==> src/rtl/graphics_bus_pkg.sv <==
// rtl/graphics_bus_pkg.sv - state encoding and register map shared by the graphics bus arbiter
package graphics_bus_pkg;

    localparam int GFX_NUM_REGS = 10;

    typedef enum logic [2:0] {
        ST_IDLE,
        ST_CPU_WR,
        ST_CPU_RD,
        ST_RD_WAIT,
        ST_TURN,
        ST_BURST
    } gfx_state_t;

    localparam logic [3:0] REG_PADDLE1_X  = 4'd0;
    localparam logic [3:0] REG_PADDLE1_Y  = 4'd1;
    localparam logic [3:0] REG_PADDLE2_X  = 4'd2;
    localparam logic [3:0] REG_PADDLE2_Y  = 4'd3;
    localparam logic [3:0] REG_BALL_X     = 4'd4;
    localparam logic [3:0] REG_BALL_Y     = 4'd5;
    localparam logic [3:0] REG_BALL_Z     = 4'd6;
    localparam logic [3:0] REG_P1_SCORE   = 4'd7;
    localparam logic [3:0] REG_P2_SCORE   = 4'd8;
    localparam logic [3:0] REG_GAME_STATE = 4'd9;

endpackage

==> src/rtl/graphics_bus_arbiter.sv <==
// rtl/graphics_bus_arbiter.sv - shares the graphics ASIC register bus between CPU accesses and atomic game-state bursts
module graphics_bus_arbiter
    import graphics_bus_pkg::*;
#(
    parameter int NUM_REGS     = GFX_NUM_REGS,
    parameter int STARVE_LIMIT = 64
) (
    input  logic                   clk,
    input  logic                   rst,
    input  logic                   cpu_req,
    input  logic                   cpu_we,
    input  logic [3:0]             cpu_addr,
    input  logic [15:0]            cpu_wdata,
    output logic                   cpu_gnt,
    output logic [15:0]            cpu_rdata,
    output logic                   cpu_rvalid,
    input  logic                   upd_req,
    input  logic [16*NUM_REGS-1:0] upd_data,
    output logic                   upd_ack,
    input  logic                   latch_window,
    output logic                   bus_cs,
    output logic                   bus_read,
    output logic [3:0]             bus_addr,
    output logic [15:0]            bus_dout,
    output logic                   bus_oe,
    input  logic [15:0]            bus_din,
    output logic                   busy
);

    localparam int              SW         = $clog2(STARVE_LIMIT + 1);
    localparam logic [SW-1:0]   STARVE_MAX = SW'(STARVE_LIMIT);
    localparam logic [3:0]      LAST_IDX   = 4'(NUM_REGS - 1);

    generate
        if (NUM_REGS < 1 || NUM_REGS > 16) begin : g_bad_num_regs
            $error("graphics_bus_arbiter: NUM_REGS must be within 1..16");
        end
    endgenerate

    gfx_state_t    state;
    logic [SW-1:0] starve;
    logic [3:0]    idx;
    logic [3:0]    lat_addr;
    logic [15:0]   lat_wdata;
    logic          ack_pend;
    logic [15:0]   snap [NUM_REGS];

    logic          upd_blocked;
    logic          starved;
    logic          burst_go;

    // The requester still holds upd_req until it sees upd_ack, so the finished
    // update must not be taken again during the two cycles around the ack.
    assign upd_blocked = ack_pend | upd_ack;
    assign starved     = (starve >= STARVE_MAX);
    assign burst_go    = (state == ST_IDLE) & upd_req & ~upd_blocked & ~latch_window
                       & (starved | ~cpu_req);
    assign busy        = (state != ST_IDLE);

    always_ff @(posedge clk) begin
        if (burst_go) begin
            for (int i = 0; i < NUM_REGS; i++) begin
                snap[i] <= upd_data[16*i +: 16];
            end
        end
    end

    // Bus outputs are registered from the current state, so each bus cycle
    // appears one clock after the state that schedules it.
    always_ff @(posedge clk or negedge rst) begin
        if (!rst) begin
            state      <= ST_IDLE;
            starve     <= '0;
            idx        <= '0;
            lat_addr   <= '0;
            lat_wdata  <= '0;
            ack_pend   <= 1'b0;
            cpu_gnt    <= 1'b0;
            cpu_rdata  <= '0;
            cpu_rvalid <= 1'b0;
            upd_ack    <= 1'b0;
            bus_cs     <= 1'b0;
            bus_read   <= 1'b0;
            bus_addr   <= '0;
            bus_dout   <= '0;
            bus_oe     <= 1'b0;
        end else begin
            cpu_gnt    <= 1'b0;
            cpu_rvalid <= 1'b0;
            upd_ack    <= ack_pend;
            ack_pend   <= 1'b0;
            bus_cs     <= 1'b0;
            bus_read   <= 1'b0;
            bus_addr   <= '0;
            bus_dout   <= '0;
            bus_oe     <= 1'b0;
            case (state)
                ST_IDLE: begin
                    if (burst_go) begin
                        state  <= ST_BURST;
                        idx    <= '0;
                        starve <= '0;
                    end else begin
                        if (upd_req && !upd_blocked && !starved) begin
                            starve <= starve + 1'b1;
                        end
                        if (cpu_req) begin
                            cpu_gnt   <= 1'b1;
                            lat_addr  <= cpu_addr;
                            lat_wdata <= cpu_wdata;
                            state     <= cpu_we ? ST_CPU_WR : ST_CPU_RD;
                        end
                    end
                end
                ST_CPU_WR: begin
                    bus_cs   <= 1'b1;
                    bus_oe   <= 1'b1;
                    bus_addr <= lat_addr;
                    bus_dout <= lat_wdata;
                    state    <= ST_IDLE;
                end
                ST_CPU_RD: begin
                    bus_cs   <= 1'b1;
                    bus_read <= 1'b1;
                    bus_addr <= lat_addr;
                    state    <= ST_RD_WAIT;
                end
                ST_RD_WAIT: begin
                    state <= ST_TURN;
                end
                ST_TURN: begin
                    cpu_rdata  <= bus_din;
                    cpu_rvalid <= 1'b1;
                    state      <= ST_IDLE;
                end
                ST_BURST: begin
                    bus_cs   <= 1'b1;
                    bus_oe   <= 1'b1;
                    bus_addr <= idx;
                    bus_dout <= snap[idx];
                    if (idx == LAST_IDX) begin
                        idx      <= '0;
                        ack_pend <= 1'b1;
                        state    <= ST_IDLE;
                    end else begin
                        idx <= idx + 1'b1;
                    end
                end
                default: state <= ST_IDLE;
            endcase
        end
    end

endmodule
==> config.mk <==
export PLATFORM = asap7
export DESIGN_NAME = graphics_bus_arbiter
export DESIGN_NICKNAME = d
export VERILOG_FILES = /design/src/rtl/graphics_bus_pkg.sv /design/src/rtl/graphics_bus_arbiter.sv
export SDC_FILE = /design/constraint.sdc
export NUM_CORES = 1
export LEC_CHECK = 0
export ABC_CLOCK_PERIOD_IN_PS = 280
export BUFFER_PORTS_ARGS = -buffer_cell BUFx4_ASAP7_75t_R
export CAP_MARGIN = 20
export CORE_ASPECT_RATIO = 0.5
export CORE_MARGIN = 0.5
export CORE_UTILIZATION = 40
export CORNER = BC
export CTS_BUF_LIST = BUFx16f_ASAP7_75t_R
export DETAILED_ROUTE_END_ITERATION = 7
export GPL_ROUTABILITY_DRIVEN = 0
export GPL_TIMING_DRIVEN = 0
export MAX_ROUTING_LAYER = M5
export SLEW_MARGIN = 25
export SYNTH_ARGS = -nofsm -noshare
export SYNTH_HDL_FRONTEND = slang
export SYNTH_SLANG_ARGS = --single-unit
export TNS_END_PERCENT = 10
==> constraint.sdc <==
# times in ps, capacitances in fF
create_clock -name clk -period 280 [get_ports clk]
set_input_delay 28 -clock clk [delete_from_list [all_inputs] [get_ports clk]]
set_output_delay 28 -clock clk [all_outputs]
set_load 3 [all_outputs]
==> results of run 1 <==
==> synthesized netlist by cell type <==
cell | count | area share
AO21x1 | 251 | 0.14
NOR2x1 | 181 | 0.10
DFFHQNx1 | 160 | 0.31
AND2x2 | 88 | 0.050
INVx1 | 81 | 0.023
DFFASRHQNx1 | 77 | 0.19
BUFx2 | 39 | 0.019
AND3x1 | 31 | 0.018
AO21x2 | 28 | 0.019
AO221x1 | 20 | 0.019
BUFx6f | 17 | 0.016
OAI21x1 | 17 | 0.013
OA22x2 | 16 | 0.015
AO22x1 | 15 | 0.013
BUFx4f | 11 | 0.0084
OA21x2 | 8 | 0.0054
BUFx3 | 6 | 0.0034
OR3x1 | 6 | 0.0034
NAND2x1 | 5 | 0.0029
AO32x1 | 4 | 0.0031
OR2x2 | 4 | 0.0023
OA211x2 | 3 | 0.0023
OR4x1 | 3 | 0.0020
AND4x1 | 2 | 0.0013
AOI21x1 | 2 | 0.0015
BUFx12f | 2 | 0.0034
NAND3x1 | 2 | 0.0021
AND3x4 | 1 | 0.0013
AND5x1 | 1 | 0.00076
AO211x2 | 1 | 0.0015
AO222x2 | 1 | 0.0011
AO31x2 | 1 | 0.0015
OR5x1 | 1 | 0.00076
TIEHIx1 | 1 | 0.00029
XOR2x2 | 1 | 0.0011
==> flip-flops by register name (all words and copies together) (netlist names) <==
register,count
snap,160
bus_dout,16
cpu_rdata,16
lat_wdata,16
starve,7
bus_addr,4
idx,4
lat_addr,4
state,3
ack_pend,1
bus_cs,1
bus_oe,1
bus_read,1
cpu_gnt,1
cpu_rvalid,1
upd_ack,1
==> cells by family after synthesis <==
group,count (synthesis)
other,1
DFF,237
AOI/OAI and AO/OA,367
and+or+nand+nor,325
xor gates and xnor gates,1
buffers and inverters,156
==> per-stage QoR <==
stage               hold WS (ps)  instance area, sq um  setup slack [ps]  std cells   util
finish                      1.51                   209              55.4       1826  0.552
global route              0.0687                   209              47.7       1826  0.552
floorplan                   11.1                   156              89.8       1163      -
global placement            40.4                   185              63.6       1535  0.487
detailed placement          40.9                   185              62.7       1535  0.487
CTS                       0.0343                   209              59.4       1820  0.551
==> power by group <==
part,internal (mW),switching (mW),total [mW]
logic,1.73,1.31,3.04
registers,2.32,0.435,2.75
clock network,0.501,0.464,0.965
total,4.55,2.21,6.76
==> routing by layer <==
layer | vias to the layer above | track usage | wire length [um]
M2 | 6671 | 0.265 | 1610
M7 | - | - | 0
M4 | 231 | 0.0250 | 297
M3 | 693 | 0.238 | 1950
M5 | 0 | 0.0257 | 171
M1 | 4751 | - | -
M6 | 0 | - | 0
==> worst register-to-register path: cells and delay by family, from the launching register on <==
family	cells	stage delay [ps]
AND/OR/NAND/NOR	1	48
buffers and inverters	2	60
flip-flops	1	58
AO/OA/AOI/OAI	2	45
==> final cells by class <==
cell class	instances	area share
clock buffer	15	0.0230
tap	128	0.0178
sequential	237	0.362
buffer	75	0.0365
clock inverter	6	0.00202
multi-input combinational	693	0.313
tie	77	0.0161
inverter	81	0.0169
timing repair buffer	514	0.213
==> worst paths after layout <==
| check | start | end | slack, ps | cells past startpoint |
|---|---|---|---|---|
| max in group asynchronous | rst | bus_dout[12]$_DFF_PN0_ | 226 | 2 |
| worst min-delay path | upd_data[88] | snap[5][8]$_DFFE_PP_ | 2 | 3 |
| worst min register to register | ack_pend$_DFF_PN0_ | upd_ack$_DFF_PN0_ | 40 | 1 |
| worst max register to register | state[1]$_DFFE_PN0P_ | bus_dout[12]$_DFF_PN0_ | 55 | 5 |
| worst max-delay path | state[1]$_DFFE_PN0P_ | bus_dout[12]$_DFF_PN0_ | 55 | 5 |
| min in group asynchronous | rst | upd_ack$_DFF_PN0_ | 2 | 2 |
==> reports/results.ini, run 1 <==
[outcome]
status=complete, no violations

[sta]
fin_crit_ps=225
hold_viol_final=0
slew_viol_final=0
grt_setup_unrepaired=no
min_period_over_period=0.802
setup_viol=0
slew_headroom=0.456
tightest_slew_ps=174
max_freq_mhz=4450
setup_tns_ps=0
skew_ps=7.52

[cts]
clock_latency_ps=58
clock-sinks=237
cts_resized=0
cts_tree=done
cts_root_buf=BUFx16f
cts_buffers=13
htree_levels=1
clock_path_buffers=3
cts_hold_buf=264
path_clk_slew_ps=19
postCtsSetupBuffers=0

[global_routing]
grt.overflow.total=0
grt.total_usage=0.148
grt_pass1_vias=11872
grt_first_pass_wirelength_um=6010
grt_max_degree=78

[critical_path]
cp_num_buf_inv=2
cp_top_family=flip-flops
slowest_stage=DFFASRHQNx1
cp-end-kind=flop
crit_arrival_ps=264
critical_path.cell_chain=INVx1, OR4x1, BUFx3, AO221x1, OAI21x1
path_max_fanout=10
crit_type=flop to flop
cp_slowest_stage_delay_ps=58
required_ps=320
cp-start-kind=flop

[synth]
ys_ff_latch=237
synthSimpleGateAreaFrac=0.189
synth_cells=1087
synthAdderAreaFrac=0
syn-cell-area_sq_um=153
synth_area_per_cell_sq_um=0.140
synth_seq_area_share=0.497
synthXorXnorAreaFrac=0.00105
synth-compound-area-share=0.239
synth_comb_area_leader=compound AO/OA/AOI/OAI gates
yosysWarnings=7
ys_types=35

[worst_hold_path]
hp-class=input pin to flop

[place]
dp_hpwl_um=2980
place.port_buffers=244

[detailed_routing]
routedWlPerCell_um=2.21
drtIter0Drc=251
vias=12346
drc_errors=0
postRouteAntennaNets=0
post_drt_via_cell_ratio=6.76
routed_wl_um=4030
dr.pass1.iters=3

[layout]
antenna_cells=0
multi_input_area_sq_um=65.5
drive_gt1_frac=0.449
area_growth_pct=37.3
n_fill_cell=1969
nNetsFinal=1894
layout_commonest_cell=BUFx2
final_cell_mix=BUFx2 (309), AO21x1 (251), BUFx4 (244), NOR2x1 (181), DFFHQNx1 (160)
regArea_sq_um=75.8

[die]
row_count=51
start_util=0.402
die-area_sq_um=424
die_h_um=14.8
core-area_sq_um=379
die_x_um=28.6
io_pins=245

[power_and_ir_drop]
peakVddDrop_mv=7.92
p_per_area_nw_per_um2=32300
finalPower_mw=6.76
leakage_nw=122

[job]
drv_cap=0

(Power assumes the default switching activity.)
==> run 2: changes to the inputs <==
--- a/config.mk
+++ b/config.mk
@@ -5,7 +5,8 @@
 export SDC_FILE = /design/constraint.sdc
 export NUM_CORES = 1
 export LEC_CHECK = 0
-export ABC_CLOCK_PERIOD_IN_PS = 280
+export ABC_AREA = 1
+export ABC_CLOCK_PERIOD_IN_PS = 200
 export BUFFER_PORTS_ARGS = -buffer_cell BUFx4_ASAP7_75t_R
 export CAP_MARGIN = 20
 export CORE_ASPECT_RATIO = 0.5
==> constraint.sdc (replaced) <==
# times in ps, capacitances in fF
create_clock -name clk -period 200 [get_ports clk]
set_input_delay 20 -clock clk [delete_from_list [all_inputs] [get_ports clk]]
set_output_delay 20 -clock clk [all_outputs]
set_load 3 [all_outputs]
==> run 2 against run 1 <==
  * Area after synthesis increased by 7.8%
  * Synthesized cell count increased by 13%
  * Die area increased by 7.4%
  * Worst hold slack improved by 0.43 ps
  * Global-route usage decreased by 0.39 points
  * First-iteration DRC count decreased by 45%
  * Count of clock-buffer cells in the layout decreased by 2
  * Combinational power increased by 57%
  * Clock skew decreased by 0.14 ps
  * Critical endpoint is now snap[1][15]$_DFFE_PP_
  * Largest cell class unchanged
  * Largest power group unchanged
==> reports/results.ini, run 2 <==
[cts]
cts_root_buf=BUFx16f  ; unchanged
cts_tree=done  ; unchanged
cts_buffers=13  ; unchanged
path_clk_slew_ps=20  ; was 19 ps
clock_path_buffers=3  ; unchanged
clock-sinks=237  ; unchanged
clock_latency_ps=56  ; was 58 ps
htree_levels=1  ; unchanged

[synth]
synth_ff_type=DFFHQNx1  ; unchanged
ys_ff_latch=237  ; unchanged
synth_area_per_cell_sq_um=0.134  ; was 0.140 sq um
synth_cells=1224  ; was 1,087
ys_async_sr_fraction=0.325  ; unchanged
netlist.top_cell.by_area=DFFHQNx1  ; unchanged
yosysWarnings=7  ; unchanged
synth_top_cell_area_share=0.284  ; was 0.306
synth_area_leaders=DFFHQNx1 (28%), DFFASRHQNx1 (18%), NOR2x1 (13%)  ; was DFFHQNx1 (31%), DFFASRHQNx1 (19%), AO21x1 (14%)
synth_seq_area_share=0.461  ; was 0.497
yosysMostFrequentCell=NOR2x1  ; was AO21x1
ys_types=27  ; was 35
yosys-top-cells-count=NOR2x1 (244), AO21x1 (186), DFFHQNx1 (160)  ; was AO21x1 (251), NOR2x1 (181), DFFHQNx1 (160)
syn-cell-area_sq_um=164  ; was 153 sq um

[sta]
slew_headroom=0.559  ; was 0.456
grt_setup_unrepaired=yes  ; was no
setup_ws_ps=0.924  ; was 55.4 ps
tightest_slew_ps=141  ; was 174 ps
skew_ps=7.38  ; was 7.52 ps
min_period_over_period=0.995  ; was 0.802
hold_viol_final=0  ; unchanged
max_freq_mhz=5020  ; was 4450 MHz
worst_hold_slack_ps=1.94  ; was 1.51 ps
fin_crit_ps=199  ; was 225 ps
slew_viol_final=0  ; unchanged
setup_viol=0  ; unchanged
setup_tns_ps=0  ; unchanged

[die]
start_util=0.409  ; was 0.402
core-area_sq_um=402  ; was 379 sq um
die_h_um=15.3  ; was 14.8 um
die-area_sq_um=455  ; was 424 sq um
io_pins=245  ; unchanged
die_x_um=29.7  ; was 28.6 um
row_count=52  ; was 51

[critical_path]
cp_slowest_stage_delay_ps=51  ; was 58 ps
cp_num_buf_inv=4  ; was 2
critical_path.cell_chain=INVx2, OA21x2, INVx1, NOR2x2, BUFx4f, BUFx2, AO21x1  ; was INVx1, OR4x1, BUFx3, AO221x1, OAI21x1
crit_type=flop to flop  ; unchanged
cp_top_family=buffers and inverters  ; was flip-flops
slowest_stage=DFFASRHQNx1  ; unchanged
cp-start-kind=flop  ; unchanged
required_ps=245  ; was 320 ps
path_max_fanout=10  ; unchanged
cp-end-kind=flop  ; unchanged
crit_arrival_ps=244  ; was 264 ps

[global_routing]
grt_max_degree=78  ; unchanged
grt_pass1_vias=12698  ; was 11,872
grt.total_usage=0.144  ; was 0.148
grt.overflow.total=0  ; unchanged
grt_first_pass_wirelength_um=6350  ; was 6010 um

[detailed_routing]
routedWlPerCell_um=2.00  ; was 2.21 um
post_drt_via_cell_ratio=6.31  ; was 6.76
drtIter0Drc=138  ; was 251
drc_errors=0  ; unchanged
wl_m2_um=1680  ; was 1610 um
routed_wl_um=4220  ; was 4030 um
route.m3.wl_um=2040  ; was 1950 um
vias=13298  ; was 12,346
wl_m4_um=327  ; was 297 um
postRouteAntennaNets=0  ; unchanged
dr.pass1.iters=2  ; was 3

[power_and_ir_drop]
peakVddDrop_mv=11.8  ; was 7.92 mV
clkPwrFrac=0.125  ; was 0.143
p_int_mw=6.20  ; was 4.55 mW
leakage_nw=135  ; was 122 nW
pwr-share-comb=0.479  ; was 0.450
p_seq_frac=0.396  ; was 0.407
netSwitchingFraction=0.378  ; was 0.327
p_per_area_nw_per_um2=42900  ; was 32,300 nW/um^2
switchingPower_mw=3.77  ; was 2.21 mW

[place]
dp_cells=1675  ; was 1,535
dp_hpwl_um=3180  ; was 2980 um
place.port_buffers=244  ; unchanged
pre_cts_slack_ps=-9.35  ; was 62.7 ps

[layout]
utilization=0.578  ; was 0.552
largest_register=snap  ; unchanged
final_cell_mix=BUFx2 (430), BUFx4 (244), NOR2x1 (243), AO21x1 (186), DFFHQNx1 (160)  ; was BUFx2 (309), AO21x1 (251), BUFx4 (244), NOR2x1 (181), DFFHQNx1 (160)
antenna_cells=0  ; unchanged
nNetsFinal=2173  ; was 1,894
largest_reg_flops=160  ; unchanged
layout_commonest_cell=BUFx2  ; unchanged
area_growth_pct=41.3  ; was 37.3%
drive_gt1_frac=0.429  ; was 0.449
layoutNonFillerInstCount=2108  ; was 1,826

[outcome]
status=complete, no violations  ; unchanged

[worst_hold_path]
hp-class=input pin to flop  ; unchanged

[job]
drv_cap=0  ; unchanged

-- run 2: cell type report --
type                       count  area [sq um]
inverter                     155          6.98
buffer                        80          8.25
multi-input combinational    751          74.1
timing repair buffer         656          55.2
fill                        2130           169
clock inverter                 8         0.525
tie                           77          3.37
clock buffer                  13          4.17
tap                          131          3.82
sequential                   237          75.8
-- run 2: final timing paths --
check                                           start                       to  slack [ps]  depth (start not counted)
worst max-delay path            starve[6]$_DFFE_PN0P_    snap[1][15]$_DFFE_PP_         0.9                          7
min in group asynchronous                         rst        cpu_gnt$_DFF_PN0_           9                          3
worst min-delay path                      cpu_addr[2]  lat_addr[2]$_DFFE_PN0P_           2                          5
max in group asynchronous                         rst       ack_pend$_DFF_PN0_         129                          4
worst min register to register     ack_pend$_DFF_PN0_        upd_ack$_DFF_PN0_          31                          1
worst max register to register  starve[6]$_DFFE_PN0P_    snap[1][15]$_DFFE_PP_         0.9                          7
-- run 2: per-stage QoR --
step	power, mW	instance area (sq um)
global placement	8.47	196
floorplan	7.54	168
CTS	9.87	226
detailed placement	8.50	196
global route	10.3	232
finish	9.97	232
-- run 2: kinds of logic after synthesis --
logic type             count (synthesis)  share of synthesized area
other                                  1                   0.000266
AND/OR/NAND/NOR                      374                      0.216
AO/OA/AOI/OAI                        373                      0.231
XOR/XNOR                               4                    0.00390
buffers and inverters                235                     0.0880
flip-flops                           237                      0.461
-- run 2: worst register-to-register path, stage by stage (launching register included) --
cell and delay, ps:
DFFASRHQNx1 51, INVx2 14, OA21x2 20, INVx1 10
NOR2x2 15, BUFx4f 26, BUFx2 32, AO21x1 20
-- run 2: timing repair --
item,4_1_cts,5_1_grt
hold endpoints to repair,237,42
resized for setup,7,32
pin swaps,1,3
setup endpoints to repair,13,188
hold buffers,340,59
setup buffers,2,9
gates cloned,0,2
-- run 2: layer usage --
| layer | share of wire | global-route usage |
|---|---|---|
| M2 | 0.40 | 0.260 |
| M3 | 0.48 | 0.230 |
| M4 | 0.078 | 0.0265 |
| M5 | 0.039 | 0.0232 |
| M6 | 0 | - |
| M7 | 0 | - |
-- run 2: power by group through the flow --
| stage | combinational [mW] | sequential [mW] | clock (mW) |
|---|---|---|---|
| 3_5_place_dp | 4.49 | 4.01 | 0 |
| 5_1_grt | 4.99 | 3.99 | 1.31 |
| 2_1_floorplan | 3.62 | 3.93 | 0 |
| 4_1_cts | 4.66 | 3.96 | 1.25 |
| 3_3_place_gp | 4.46 | 4.01 | 0 |
| 6_report | 4.77 | 3.95 | 1.25 |
